$ cat src/rtl/mem_arbiter.sv
// ============================================================================
// mem_arbiter : serialises fetch/data requests onto one stallmem-style memory
// Build option : ARB_RR_EN (round-robin tie-break instead of fixed D-over-I)
// Revision     : 1.0
// ============================================================================
`default_nettype none

module mem_arbiter #(
    parameter int TIMEOUT = 64,
    parameter int CW      = 7
) (
    input  logic        clk,
    input  logic        rst,
    input  logic        i_req,
    input  logic [15:0] i_addr,
    output logic        i_stall,
    output logic        i_done,
    output logic [15:0] i_rdata,
    input  logic        d_req,
    input  logic        d_wr,
    input  logic [15:0] d_addr,
    input  logic [15:0] d_wdata,
    output logic        d_stall,
    output logic        d_done,
    output logic [15:0] d_rdata,
    output logic [15:0] mem_addr,
    output logic [15:0] mem_wdata,
    output logic        mem_rd,
    output logic        mem_wr,
    input  logic [15:0] mem_rdata,
    input  logic        mem_done,
    input  logic        mem_stall,
    output logic        err
);

    typedef enum logic [1:0] {
        S_IDLE  = 2'd0,
        S_ISSUE = 2'd1,
        S_WAIT  = 2'd2,
        S_RESP  = 2'd3
    } state_t;

    localparam logic [CW-1:0] c_CNT_LAST = CW'(TIMEOUT - 1);

    state_t        state_q, state_d;
    logic          owner_q, owner_d;      // 1 = data port, 0 = instruction port
    logic          wr_q, wr_d;
    logic [15:0]   addr_q, addr_d;
    logic [15:0]   wdata_q, wdata_d;
    logic [CW-1:0] cnt_q, cnt_d;
    logic [15:0]   i_rdata_q, i_rdata_d;
    logic [15:0]   d_rdata_q, d_rdata_d;
    logic          err_q, err_d;
    logic          w_gnt_dport;
    logic          w_gnt_iport;

`ifdef ARB_RR_EN
    logic last_q;                         // 1 = data port was granted last

    // On a tie, favour whichever port did not win the previous grant.
    assign w_gnt_dport = d_req & (~i_req | ~last_q);
    assign w_gnt_iport = i_req & ~w_gnt_dport;

    always_ff @(posedge clk) begin
        if (!rst) begin
            last_q <= 1'b0;
        end else if (state_q == S_IDLE && (w_gnt_dport || w_gnt_iport)) begin
            last_q <= w_gnt_dport;
        end
    end
`else
    assign w_gnt_dport = d_req;
    assign w_gnt_iport = i_req & ~d_req;
`endif

    always_comb begin
        state_d   = state_q;
        owner_d   = owner_q;
        wr_d      = wr_q;
        addr_d    = addr_q;
        wdata_d   = wdata_q;
        cnt_d     = cnt_q;
        i_rdata_d = i_rdata_q;
        d_rdata_d = d_rdata_q;
        err_d     = err_q;
        case (state_q)
            S_IDLE: begin
                if (w_gnt_dport) begin
                    owner_d = 1'b1;
                    wr_d    = d_wr;
                    addr_d  = d_addr;
                    wdata_d = d_wdata;
                    state_d = S_ISSUE;
                end else if (w_gnt_iport) begin
                    owner_d = 1'b0;
                    wr_d    = 1'b0;
                    addr_d  = i_addr;
                    wdata_d = 16'h0000;
                    state_d = S_ISSUE;
                end
            end
            S_ISSUE: begin
                if (!mem_stall) begin
                    cnt_d   = '0;
                    state_d = S_WAIT;
                end
            end
            S_WAIT: begin
                if (mem_done) begin
                    if (!owner_q) begin
                        i_rdata_d = mem_rdata;
                    end else if (!wr_q) begin
                        d_rdata_d = mem_rdata;
                    end
                    state_d = S_RESP;
                end else if (cnt_q == c_CNT_LAST) begin
                    // Watchdog abort: complete the requester with zero data.
                    err_d = 1'b1;
                    if (owner_q) begin
                        d_rdata_d = 16'h0000;
                    end else begin
                        i_rdata_d = 16'h0000;
                    end
                    state_d = S_RESP;
                end else begin
                    cnt_d = cnt_q + CW'(1);
                end
            end
            S_RESP: begin
                state_d = S_IDLE;
            end
            default: begin
                state_d = S_IDLE;
            end
        endcase
    end

    always_ff @(posedge clk) begin
        if (!rst) begin
            state_q   <= S_IDLE;
            owner_q   <= 1'b0;
            wr_q      <= 1'b0;
            addr_q    <= 16'h0000;
            wdata_q   <= 16'h0000;
            cnt_q     <= '0;
            i_rdata_q <= 16'h0000;
            d_rdata_q <= 16'h0000;
            err_q     <= 1'b0;
        end else begin
            state_q   <= state_d;
            owner_q   <= owner_d;
            wr_q      <= wr_d;
            addr_q    <= addr_d;
            wdata_q   <= wdata_d;
            cnt_q     <= cnt_d;
            i_rdata_q <= i_rdata_d;
            d_rdata_q <= d_rdata_d;
            err_q     <= err_d;
        end
    end

    assign mem_addr  = (state_q == S_ISSUE) ? addr_q  : 16'h0000;
    assign mem_wdata = (state_q == S_ISSUE) ? wdata_q : 16'h0000;
    assign mem_rd    = (state_q == S_ISSUE) & ~wr_q;
    assign mem_wr    = (state_q == S_ISSUE) &  wr_q;

    assign i_done  = (state_q == S_RESP) & ~owner_q;
    assign d_done  = (state_q == S_RESP) &  owner_q;
    assign i_stall = i_req & ~i_done;
    assign d_stall = d_req & ~d_done;
    assign i_rdata = i_rdata_q;
    assign d_rdata = d_rdata_q;
    assign err     = err_q;

endmodule

`default_nettype wire

$ cat config.mk
export PLATFORM = ihp-sg13g2
export DESIGN_NAME = mem_arbiter
export DESIGN_NICKNAME = d
export VERILOG_FILES = /design/src/rtl/mem_arbiter.sv
export SDC_FILE = /design/constraint.sdc
export NUM_CORES = 1
export LEC_CHECK = 0
export ABC_AREA = 1
export CAP_MARGIN = 25
export CORE_MARGIN = 30
export CORE_UTILIZATION = 52
export CTS_BUF_LIST = sg13g2_buf_8
export CTS_CLUSTER_DIAMETER = 30
export DETAILED_ROUTE_END_ITERATION = 10
export DONT_BUFFER_PORTS = 1
export HOLD_SLACK_MARGIN = 0.1
export PLACE_DENSITY_LB_ADDON = 0.05
export SLEW_MARGIN = 20
export SYNTH_ARGS = -nofsm -noshare
export SYNTH_HDL_FRONTEND = slang
export SYNTH_SLANG_ARGS = --single-unit
$ cat constraint.sdc
create_clock -name clk -period 3.35 [get_ports clk]
set_clock_uncertainty 0.1 [all_clocks]
set_input_delay 0.67 -clock clk [delete_from_list [all_inputs] [get_ports clk]]
set_output_delay 0.67 -clock clk [all_outputs]
set_load 0.05 [all_outputs]
$ cat ihp-sg13g2_excerpts/config.mk
# Some lines of ihp-sg13g2/config.mk
# A value set with ?= is a default, which the design's own settings replace.
export DONT_USE_CELLS += \
sg13g2_lgcp_1 \
sg13g2_sighold \
sg13g2_slgcp_1 \
sg13g2_dfrbp_2
export IO_PLACER_V ?= Metal2
export IO_PLACER_H ?= Metal3
export MIN_ROUTING_LAYER    ?= Metal2
export MAX_ROUTING_LAYER    ?= Metal5
$ cat ihp-sg13g2_excerpts/tech.lef
# Some lines of ihp-sg13g2/lef/sg13g2_tech.lef
LAYER Metal2
  TYPE ROUTING ;
  DIRECTION VERTICAL ;
  PITCH 0.48 ;
  WIDTH 0.20 ;
END Metal2
LAYER Metal3
  TYPE ROUTING ;
  DIRECTION HORIZONTAL ;
  PITCH 0.42 ;
  WIDTH 0.20 ;
END Metal3
LAYER Metal4
  TYPE ROUTING ;
  DIRECTION VERTICAL ;
  PITCH 0.48 ;
  WIDTH 0.20 ;
END Metal4
LAYER Metal5
  TYPE ROUTING ;
  DIRECTION HORIZONTAL ;
  PITCH 0.42 ;
  WIDTH 0.20 ;
END Metal5
# Some lines of ihp-sg13g2/lef/sg13g2_stdcell.lef
SITE CoreSite
  CLASS CORE ;
  SIZE 0.48 BY 3.78 ;
END CoreSite
$ cat ihp-sg13g2_excerpts/setRC.tcl
# Some lines of ihp-sg13g2/setRC.tcl
# Resistance in kohm and capacitance in pF, per um of wire. Final timing uses extracted values instead.
set_layer_rc -layer Metal2 -resistance 2.53519E-03 -capacitance 1.69121E-04
set_layer_rc -layer Metal3 -resistance 1.54329E-03 -capacitance 1.82832E-04
set_layer_rc -layer Metal4 -resistance 6.31424E-04 -capacitance 1.66454E-04
set_layer_rc -layer Metal5 -resistance 6.84051E-04 -capacitance 8.57431E-05
set_wire_rc -signal -resistance 2.07259E-03 -capacitance 1.73072E-04
set_wire_rc -clock -resistance 2.48603E-03 -capacitance 1.44812E-04
$ cat ihp-sg13g2_excerpts/cells.lib
/* An excerpt, not the whole library; the values are those that the flow read. Cells: for some kinds
   of gate, the type with the most total area after synthesis of run 1. It also covers part of the
   worst setup path after layout of run 1. Some of that path's arcs have their delay table, in full.
   Other cells, attributes and tables are omitted. */
/* ihp-sg13g2/lib/sg13g2_stdcell_typ_1p20V_25C.lib */
library (sg13g2_stdcell_typ_1p20V_25C) {
  delay_model : table_lookup;
  capacitive_load_unit (1,pf);
  leakage_power_unit : "1pW";
  time_unit : "1ns";
  voltage_unit : "1V";
  nom_temperature : 25;
  nom_voltage : 1.2;
  operating_conditions (sg13g2_stdcell_typ_1p20V_25C) {
    process : 1;
    temperature : 25;
    voltage : 1.2;
  }
  lu_table_template (TIMING_DELAY_7x7ds1) {
    variable_1 : input_net_transition;
    variable_2 : total_output_net_capacitance;
  }
  cell (sg13g2_buf_1) {
    area : 7.2576;
    pin (X) {
      direction : "output";
      function : "A";
      timing () {
        related_pin : "A";
        timing_sense : positive_unate;
        timing_type : combinational;
        cell_fall (TIMING_DELAY_7x7ds1) {
          index_1 ("0.0186, 0.0966, 0.174, 0.3294, 0.6408, 1.263, 2.5074");
          index_2 ("0.001, 0.0234, 0.039, 0.0648, 0.108, 0.18, 0.3");
          values ( \
            "0.0526983, 0.107891, 0.142774, 0.200168, 0.296146, 0.455843, 0.722237", \
            "0.0854813, 0.142136, 0.177085, 0.234525, 0.330515, 0.491617, 0.756459", \
            "0.105421, 0.163464, 0.198522, 0.256115, 0.352066, 0.511884, 0.778005", \
            "0.132725, 0.194589, 0.229552, 0.287209, 0.383192, 0.54323, 0.809102", \
            "0.16867, 0.237272, 0.27227, 0.32979, 0.425438, 0.585066, 0.851331", \
            "0.212305, 0.292907, 0.329177, 0.387075, 0.482603, 0.641712, 0.908017", \
            "0.262584, 0.362418, 0.402889, 0.463657, 0.559591, 0.719389, 0.985341" \
          );
        }
      }
    }
    pin (A) {
      direction : "input";
      capacitance : 0.00226339;
    }
  }
  cell (sg13g2_dfrbpq_1) {
    area : 48.9888;
    cell_leakage_power : 510.516;
    pin (Q) {
      direction : "output";
      function : "IQ";
    }
    pin (CLK) {
      direction : "input";
      capacitance : 0.00276968;
    }
    pin (D) {
      direction : "input";
      capacitance : 0.00141962;
    }
    pin (RESET_B) {
      direction : "input";
      capacitance : 0.00508666;
    }
    ff (IQ,IQN) {
      clear : "RESET_B'";
      clocked_on : "CLK";
      next_state : "D";
    }
  }
  cell (sg13g2_nand2_1) {
    area : 7.2576;
    cell_leakage_power : 81.2456;
    pin (Y) {
      direction : "output";
      function : "!(A*B)";
    }
    pin (A) {
      direction : "input";
      capacitance : 0.00288593;
    }
    pin (B) {
      direction : "input";
      capacitance : 0.00297812;
    }
  }
  cell (sg13g2_nor2b_1) {
    area : 9.072;
    cell_leakage_power : 130.258;
    pin (Y) {
      direction : "output";
      function : "!(A+!B_N)";
      timing () {
        related_pin : "A";
        timing_sense : negative_unate;
        timing_type : combinational;
        cell_rise (TIMING_DELAY_7x7ds1) {
          index_1 ("0.0186, 0.0966, 0.174, 0.3294, 0.6408, 1.263, 2.5074");
          index_2 ("0.001, 0.0234, 0.039, 0.0648, 0.108, 0.18, 0.3");
          values ( \
            "0.035322, 0.168088, 0.258256, 0.406608, 0.655046, 1.06863, 1.75833", \
            "0.0582541, 0.20336, 0.293643, 0.442558, 0.691437, 1.1055, 1.79641", \
            "0.0706163, 0.236802, 0.328509, 0.477004, 0.725775, 1.13966, 1.83025", \
            "0.0874777, 0.29499, 0.396034, 0.549591, 0.798989, 1.21307, 1.90281", \
            "0.110197, 0.382883, 0.507566, 0.682776, 0.945476, 1.363, 2.05223", \
            "0.139934, 0.503086, 0.664438, 0.88547, 1.19399, 1.64713, 2.34657", \
            "0.178388, 0.659803, 0.878622, 1.17002, 1.56731, 2.11396, 2.89765" \
          );
        }
      }
    }
    pin (A) {
      direction : "input";
      capacitance : 0.00292348;
    }
    pin (B_N) {
      direction : "input";
      capacitance : 0.00226593;
    }
  }
}
# Use of the excerpt's cells after synthesis of run 1
# synth_cells_by_type
cell_type	count	total_area_um2
dfrbpq_1	76	3723.1
nor2b_1	76	689.5
nand2_1	80	580.6
buf_1	29	210.5
other types (15)	210	1777.5
total	471	6981.2

# Worst setup path after layout of run 1, arc by arc
# Extracted parasitics: loads include the wires, and delays are computed at the effective capacitance, not at the whole load.
# layout_launch
kind	register to output
launch_clk_at_ns	0.2252
# layout_arcs
cell_type	arc	edges	wire_delay_in_ns	input_transition_ns	load_cap_pF	arc_delay_ns	t_out_ns
dfrbpq_1	CLK->Q	rise->rise	0.0000	0.0281	0.0172	0.2080	0.4332
inv_1	A->Y	rise->fall	0.0001	0.0776	0.0063	0.0519	0.4852
nor2_1	B->Y	fall->rise	0.0000	0.0355	0.0122	0.1081	0.5933
inv_1	A->Y	rise->fall	0.0001	0.1173	0.0209	0.1174	0.7108
buf_1	A->X	fall->fall	0.0003	0.0945	0.0336	0.1635	0.8746
buf_1	A->X	fall->fall	0.0011	0.1099	0.0323	0.1653	1.0410
nor2b_1	A->Y	fall->rise	0.0008	0.1060	0.0577	0.4045	1.4462
# layout_capture
arrival_ns	1.4477
t_required_ns	2.5800
slack_ns	1.1323

==> results of run 1 <==
[critical path, cell delays in order, from the launching register on]
cell and delay [ps]:
dfrbpq_1 210, inv_1 50, nor2_1 110, inv_1 120
buf_1 160, buf_1 170, nor2b_1 400
[layout by cell type (no fill, tap or decap), types with 21 or more instances in the layout]
cell,Yosys,routed
a21oi_1,42,42
buf_1,29,27
dfrbpq_1,76,76
inv_1,27,31
nand2_1,80,80
nand4_1,22,22
nor2_1,62,62
nor2b_1,76,76
o21ai_1,21,21
tiehi,1,76
[where the power goes]
| group | internal (mW) | switching (mW) |
|---|---|---|
| Clock | 0.372 | 0.236 |
| Sequential | 1.28 | 0.0301 |
| Combinational | 0.0508 | 0.118 |
[stage by stage]
stage / hold WS [ps] / area, sq um
6_report: 181 / 7920
3_5_place_dp: 175 / 7490
4_1_cts: 185 / 7920
3_3_place_gp: 171 / 7490
2_1_floorplan: 154 / 7530
5_1_grt: 202 / 7920
[worst max-delay path by stage]
stage,endpoint,slack (ps),depth (start not counted)
after detailed placement,addr_q[8],1350,7
after global routing,mem_wdata[9],990,6
after global placement,addr_q[9],1400,7
after floorplan,d_stall,1410,3
final,mem_addr[8],1130,6
after CTS,mem_wdata[9],1110,6
[state kept, by name, summed over array words and instances (netlist names)]
signal / count
state_q: 2
cnt_q: 7
wr_q: 1
err: 1
wdata_q: 16
d_rdata: 16
i_rdata: 16
owner_q: 1
addr_q: 16
[final cells by class]
cell class,instances,area (sq um)
Inverter,27,147
Clock inverter,4,21.8
Sequential cell,76,3720
Tie cell,76,552
Fill cell,692,5150
Clock buffer,17,401
Timing Repair Buffer,27,196
Multi-Input combinational cell,336,2880
[per-layer routing]
| layer | share of wire | routed length [um] | vias to the layer above |
|---|---|---|---|
| Metal1 | - | - | 1701 |
| Metal2 | 0.51 | 7950 | 1352 |
| Metal3 | 0.48 | 7420 | 42 |
| Metal4 | 0.010 | 159 | 2 |
| Metal5 | 0.0022 | 35 | - |
[logic make-up (layout without fill, tap and decap cells)]
kind of cell | Yosys count | in the layout | share of synthesized area
simple gates | 256 | 256 | 0.304
compound gates | 80 | 80 | 0.108
other cells | 1 | 76 | 0.00104
buf+inv | 58 | 75 | 0.0538
flops | 76 | 76 | 0.533
==> summary.md, run 1 <==
| Metric | Value |
|---|---|
| Status | `finished, violations left` |
| Failing checks | `fanout limit` |
| Fin Setup TNS | `0 ps` |
| WP data arrival | `1450 ps` |
| Power consumption | `2.09 mW` |
| WP data required | `2580 ps` |
| TritonCTS clock tree | `built` |
| Root buf cell | `buf_8` |
| Seq/Total Area, Yosys | `0.533` |
| Layout Cells excl Fill | `563` |
| Input/output buffers | `0` |
| Core outline area | `13100 sq um` |
| Grt Metal3 use | `0.115` |
| CTS resizes | `0` |
| Worst Hold End | `cnt_q[6]` |
| CTS sink cnt | `76` |
| Critical Path Source Type | `flop` |
| First-pass GRT wire length | `23.0 mm` |
| Worst-Skew Late Latency | `230 ps` |
| WL final | `15.6 mm` |
| Reg2Reg Depth | `10` |
| Worst vdd ir | `3980 uV` |
| Hold_buf cts | `0` |
| Setup Viol. Count Final | `0` |
| Via count | `3097` |
| IO Count | `142` |
| Net count, final | `632` |
| Final slew viol count | `0` |
| Per-cell routed wire length | `27.6 um` |
| DRT Pass-1 Iters | `4` |
| Placer Congestion | `0.583` |
| Setup ws final | `1130 ps` |
| CTS buffer count | `17` |
| RSZ-0062 raised after global routing | `no` |
| Die area | `30900 sq um` |
| Tot GR Track Use | `0.0681` |
| Die Y | `176 um` |
| H-tree levels | `4` |
| Busiest layer in global routing | `Metal2` |
| GRT overflow | `0` |
| Number of DRC markers in iteration 0 | `169` |
| Worst R2R Setup Slack | `1530 ps` |
| N_taps | `0` |
| Via-per-instance ratio | `5.50` |
| Share of cells above drive strength 1 | `0.0391` |
| Vias in the first global route | `3234` |
| WS Path Type | `flop to output port` |
| Initial antenna violation count | `0` |
| Reg2reg start | `cnt_q[0]` |
| Max-fanout violation count | `1` |
| Final Hold Fails | `0` |
| Synth top area share | `0.533` |
| Hold path startpoint | `cnt_q[6]` |
| Clk slew on worst S/H paths | `30 ps` |
| Post-CTS setup buffer count | `0` |
| Ys Warns | `1` |
| Min cycle time layout | `2220 ps` |
| Crit. Startpoint | `state_q[0]` |
| Post-DRT Antenna Nets | `0` |
| # diodes | `0` |
| Max-cap viol count | `0` |
| # rows | `30` |
| LEAKAGE | `356 nW` |
| GR Util Metal4 | `0` |
| Synth cell count leaders | `80 x nand2_1, 76 x dfrbpq_1, 76 x nor2b_1` |
| Worst Tran Pin Value | `553 ps` |
| DP Worst Slack | `1350 ps` |
| Top cells by area, synth | `dfrbpq_1 53%, nor2b_1 9.9%, nand2_1 8.3%` |
| Hold WC Path Type | `flop to flop` |
| Final Cycle Share | `0.662` |
| Yosys reg bits | `76` |
| Crit-path max FO | `8` |
| Hold path depth | `2` |
| Power per cell area | `264 nW/um^2` |
| Area grow syn2layout | `13.4%` |
| Synth Instances | `471` |
| DP Cell Count | `542` |
| Number of remaining DRC errors | `0` |
| Cell Area, Synth | `6980 sq um` |
| Fin util | `0.606` |
| Most common cell in the netlist | `nand2_1` |
| Final HPWL DP | `12.6 mm` |
| Max Fclk | `451 MHz` |
| Rel. slew slack | `0.779` |
| Syn_area_per_cell | `14.8 sq um` |
| Yosys cell types | `19` |
| Biggest area consumer among synthesized cells | `dfrbpq_1` |
| GR Layer Usage Metal2 | `0.163` |
| Max clock buf depth | `2` |
| Die X | `176 um` |
| Synth Flop Type | `dfrbpq_1` |
| Initial Utilization | `0.534` |
| CP Capture Type | `output port` |
| RR Endpoint | `d_rdata[3]` |
| Largest net degree at the start of global routing | `55` |
Power figures use the tool's default switching activity.
==> inputs of run 2 (changes only) <==
==> constraint.sdc (replaced) <==
create_clock -name clk -period 2.03 [get_ports clk]
set_clock_uncertainty 0.1 [all_clocks]
set_input_delay 0.406 -clock clk [delete_from_list [all_inputs] [get_ports clk]]
set_output_delay 0.406 -clock clk [all_outputs]
set_load 0.05 [all_outputs]
==> summary.md, run 2 (synthesized netlist as in run 1, its figures left out) <==
| Metric | Value |
|---|---|
| Cell repeated most along the worst path | `buf_1` |
| RR Endpoint | `d_rdata[13]` |
| Area grow syn2layout | `17.5%` |
| Final Cycle Share | `0.911` |
| CTS buffer count | `17` |
| Most frequent cells in the layout | `80 x nand2_1, 76 x nor2b_1, 76 x dfrbpq_1, 76 x tiehi, 64 x buf_1` |
| WP data arrival | `1340 ps` |
| Hold path startpoint | `rst` |
| Critical Path Source Type | `flop` |
| Hold WC Path Type | `input pin to flop` |
| N_taps | `0` |
| IO Count | `142` |
| Core outline area | `13100 sq um` |
| Via count | `3206` |
| Share of cells above drive strength 1 | `0.0399` |
| CTS resizes | `0` |
| Hold path depth | `2` |
| Per-cell routed wire length | `26.6 um` |
| Failing checks | `fanout limit` |
| Placer Congestion | `0.578` |
| Final HPWL DP | `13.0 mm` |
| WL final | `16.0 mm` |
| # diodes | `0` |
| Min cycle time layout | `1850 ps` |
| Final slew viol count | `0` |
| CP Capture Type | `output port` |
| Status | `finished, violations left` |
| Rel. slew slack | `0.807` |
| Worst R2R Setup Slack | `310 ps` |
| TritonCTS clock tree | `built` |
| Root buf cell | `buf_8` |
| Number of remaining DRC errors | `0` |
| Die area | `30900 sq um` |
| Final Hold Fails | `0` |
| # rows | `30` |
| Post-CTS setup buffer count | `0` |
| Reg2reg start | `cnt_q[0]` |
| GRT overflow | `0` |
| Most common cell after layout, fill and taps aside | `nand2_1` |
| Tot GR Track Use | `0.0708` |
| Max clock buf depth | `2` |
| Max-fanout violation count | `1` |
| H-tree levels | `4` |
| Worst-Skew Late Latency | `230 ps` |
| DR WL Metal3 | `7.32 mm` |
| First-pass GRT wire length | `24.0 mm` |
| Largest net degree at the start of global routing | `55` |
| WP data required | `1520 ps` |
| Slowest-stage cell, CP | `buf_1` |
| LEAKAGE | `334 nW` |
| Max Fclk | `541 MHz` |
| DRT Pass-1 Iters | `4` |
| Net count, final | `671` |
| Worst vdd ir | `18300 uV` |
| Power consumption | `3.48 mW` |
| Max stage delay on crit path | `230 ps` |
| CP top delay family | `buffers and inverters` |
| WS Path Type | `flop to output port` |
| Fin Setup TNS | `0 ps` |
| Crit-path cells | `inv_1 > nor2_1 > inv_1 > buf_1 > buf_1 > nor2b_1 > buf_1` |
| Hold_buf cts | `0` |
| Post-DRT Antenna Nets | `0` |
| Initial Utilization | `0.534` |
| Hold WS | `179 ps` |
| Reg2Reg Depth | `9` |
| Crit-path max FO | `8` |
| Metal2 WL | `8.56 mm` |
| CTS sink cnt | `76` |
| DR WL Metal4 | `158 um` |
| Setup Viol. Count Final | `0` |
| Number of DRC markers in iteration 0 | `167` |
| CP Buf/Inv Count | `5` |
| Vias in the first global route | `3396` |
| Power per cell area | `424 nW/um^2` |
| Via-per-instance ratio | `5.33` |
| Max-cap viol count | `0` |
| RSZ-0062 raised after global routing | `no` |
| Worst Hold End | `addr_q[15]` |
| Clk slew on worst S/H paths | `30 ps` |
| Worst Tran Pin Value | `484 ps` |
| Input/output buffers | `0` |
| Die Y | `176 um` |
| Die X | `176 um` |
| Initial antenna violation count | `0` |
## run 2: cell types whose count changed in the layout (fill, tap and decap cells not counted)
| cell | delta |
|---|---|
| buf_1 | +37 |
| buf_2 | +2 |
## run 2: where the power goes
group	switching (mW)	total (mW)	internal (mW)
combinational	0.202	0.296	0.0948
sequential	0.0482	2.17	2.12
clock	0.396	1.01	0.614
## run 2: worst max path at each step
stage	from	slack, ps	depth (start not counted)	to
5_1_grt	state_q[0]	20	7	mem_addr[4]
3_3_place_gp	state_q[0]	450	7	mem_addr[5]
4_1_cts	state_q[0]	160	7	mem_addr[4]
6_report	state_q[0]	180	7	mem_addr[4]
3_5_place_dp	cnt_q[0]	340	10	d_rdata[7]
2_1_floorplan	owner_q	530	3	d_stall
## run 2: worst register-to-register path: stages (launching register included)
cell      delay [ps]
dfrbpq_1         200
nand2_2           90
nor3_2           140
nand4_1          260
nand2_2          130
buf_1            160
buf_1            140
buf_1            170
nand4_1          110
nor2b_1           90
## run 2: per-layer routing
layer,GRT usage,vias to the layer above,share of wire
Metal4,0,0,0.0099
Metal3,0.116,33,0.46
Metal5,0,-,0
Metal2,0.173,1405,0.53
Metal1,-,1768,-
## run 2: area by class of cell
| class | count | area [sq um] |
|---|---|---|
| Fill cell | 711 | 4860 |
| Sequential cell | 76 | 3720 |
| Multi-Input combinational cell | 336 | 2880 |
| Tie cell | 76 | 552 |
| Timing Repair Buffer | 66 | 483 |
| Clock buffer | 17 | 401 |
| Inverter | 27 | 147 |
| Clock inverter | 4 | 21.8 |
## run 2: stage by stage
step / setup slack [ps] / cells / utilization / area (sq um)
final: 181 / 602 / 0.628 / 8200
after global routing: 22.2 / 602 / 0.628 / 8200
after CTS: 160 / 602 / 0.628 / 8200
after detailed placement: 338 / 581 / 0.596 / 7780
after global placement: 451 / 581 / 0.596 / 7780
after floorplan: 530 / 546 / - / 7530
==> inputs of run 3 (changes only) <==
--- a/config.mk
+++ b/config.mk
@@ -8,7 +8,7 @@
 export ABC_AREA = 1
 export CAP_MARGIN = 25
 export CORE_MARGIN = 30
-export CORE_UTILIZATION = 52
+export CORE_UTILIZATION = 40
 export CTS_BUF_LIST = sg13g2_buf_8
 export CTS_CLUSTER_DIAMETER = 30
 export DETAILED_ROUTE_END_ITERATION = 10
==> summary.md, run 3 (synthesized netlist as in run 1, its figures left out) <==
| Metric | Value |
|---|---|
| Input/output buffers | `0` |
| Vias in the first global route | `3546` |
| Die X | `192 um` |
| Area grow syn2layout | `17.7%` |
| Hold_buf cts | `0` |
| GRT overflow | `0` |
| WP data arrival | `1360 ps` |
| Die area | `36900 sq um` |
| # rows | `34` |
| Cell repeated most along the worst path | `buf_1` |
| Via-per-instance ratio | `5.24` |
| Final HPWL DP | `13.6 mm` |
| Max-fanout violation count | `1` |
| Share of cells above drive strength 1 | `0.0397` |
| Min cycle time layout | `1870 ps` |
| Root buf cell | `buf_8` |
| Per-cell routed wire length | `27.7 um` |
| Fin Setup TNS | `0 ps` |
| Placer Congestion | `0.564` |
| Most frequent cells in the layout | `80 x nand2_1, 76 x nor2b_1, 76 x dfrbpq_1, 76 x tiehi, 66 x buf_1` |
| Critical Path Source Type | `flop` |
| Slowest-stage cell, CP | `buf_1` |
| Number of DRC markers in iteration 0 | `134` |
| Post-CTS setup buffer count | `0` |
| Power per cell area | `424 nW/um^2` |
| Die Y | `192 um` |
| Initial antenna violation count | `0` |
| Status | `finished, violations left` |
| # diodes | `0` |
| Largest net degree at the start of global routing | `55` |
| Clk slew on worst S/H paths | `30 ps` |
| Max stage delay on crit path | `240 ps` |
| Setup Viol. Count Final | `0` |
| CP top delay family | `buffers and inverters` |
| CTS buffer count | `17` |
| Worst Tran Pin Value | `447 ps` |
| First-pass GRT wire length | `25.2 mm` |
| Crit-path cells | `inv_1 > nor2_1 > inv_1 > buf_1 > buf_1 > nor2b_1 > buf_1` |
| Max-cap viol count | `0` |
| CP Buf/Inv Count | `5` |
| # fillers | `1055` |
| Final slew viol count | `0` |
| IO Count | `142` |
| Final Cycle Share | `0.921` |
| N_taps | `0` |
| TritonCTS clock tree | `built` |
| CP Capture Type | `output port` |
| Initial Utilization | `0.413` |
| Failing checks | `fanout limit` |
| Core outline area | `16900 sq um` |
| CTS resizes | `0` |
| LEAKAGE | `564 nW` |
| RSZ-0062 raised after global routing | `no` |
| Worst vdd ir | `15100 uV` |
| Net count, final | `673` |
| CTS sink cnt | `76` |
| Final Hold Fails | `0` |
| DRT Pass-1 Iters | `4` |
| H-tree levels | `4` |
| WP data required | `1520 ps` |
| Hold WS | `177 ps` |
| Max clock buf depth | `2` |
| Crit-path max FO | `8` |
| Max Fclk | `535 MHz` |
| Rel. slew slack | `0.822` |
| Most common cell after layout, fill and taps aside | `nand2_1` |
| Post-DRT Antenna Nets | `0` |
| Worst-Skew Late Latency | `220 ps` |
| Number of remaining DRC errors | `0` |
| Hold WC Path Type | `input pin to flop` |
| Tot GR Track Use | `0.0626` |
| WL final | `16.7 mm` |
| Via count | `3166` |
| WS Path Type | `flop to output port` |
==> run 3: area by class of cell <==
type                            count  area, sq um  area share
Inverter                           27          147      0.0179
Clock buffer                       17          401      0.0488
Timing Repair Buffer               68          497      0.0605
Tie cell                           76          552      0.0671
Multi-Input combinational cell    336         2880       0.350
Clock inverter                      4         21.8     0.00265
Sequential cell                    76         3720       0.453
==> run 3: power by group <==
group,internal [mW],switching [mW]
clock,0.614,0.398
sequential,2.12,0.0486
combinational,0.0963,0.203
total,2.83,0.650
==> run 3: worst register-to-register path: cells and delay by family (launching register included) <==
family | cells | stage delay [ps]
buffers and inverters | 2 | 350
DFF | 1 | 190
and+or+nand+nor | 8 | 900
==> run 3: path summary, 6_finish.rpt <==
path         depth (start not counted)       start  slack (ps)           to
max                                  7  state_q[0]         160  mem_addr[8]
min                                  2         rst         180   i_rdata[6]
max reg2reg                         10    cnt_q[1]         390   i_rdata[2]
min reg2reg                          2    cnt_q[6]         190     cnt_q[6]
==> run 3: routing by layer <==
layer	up-vias	wire, um	track usage	share of wire
Metal3	18	8170	0.106	0.49
Metal1	1773	-	-	-
Metal2	1375	8490	0.149	0.51
Metal4	0	54	0	0.0032
Metal5	-	0	0	0
==> run 3: metrics by stage <==
stage	setup slack, ps	util	instances	power [mW]	instance area, sq um
after floorplan	530	-	546	2.42	7530
after detailed placement	371	0.461	583	2.49	7790
final	160	0.486	604	3.48	8220
after CTS	123	0.486	604	3.51	8220
after global placement	389	0.461	583	2.48	7790
after global routing	17.8	0.486	604	3.61	8220
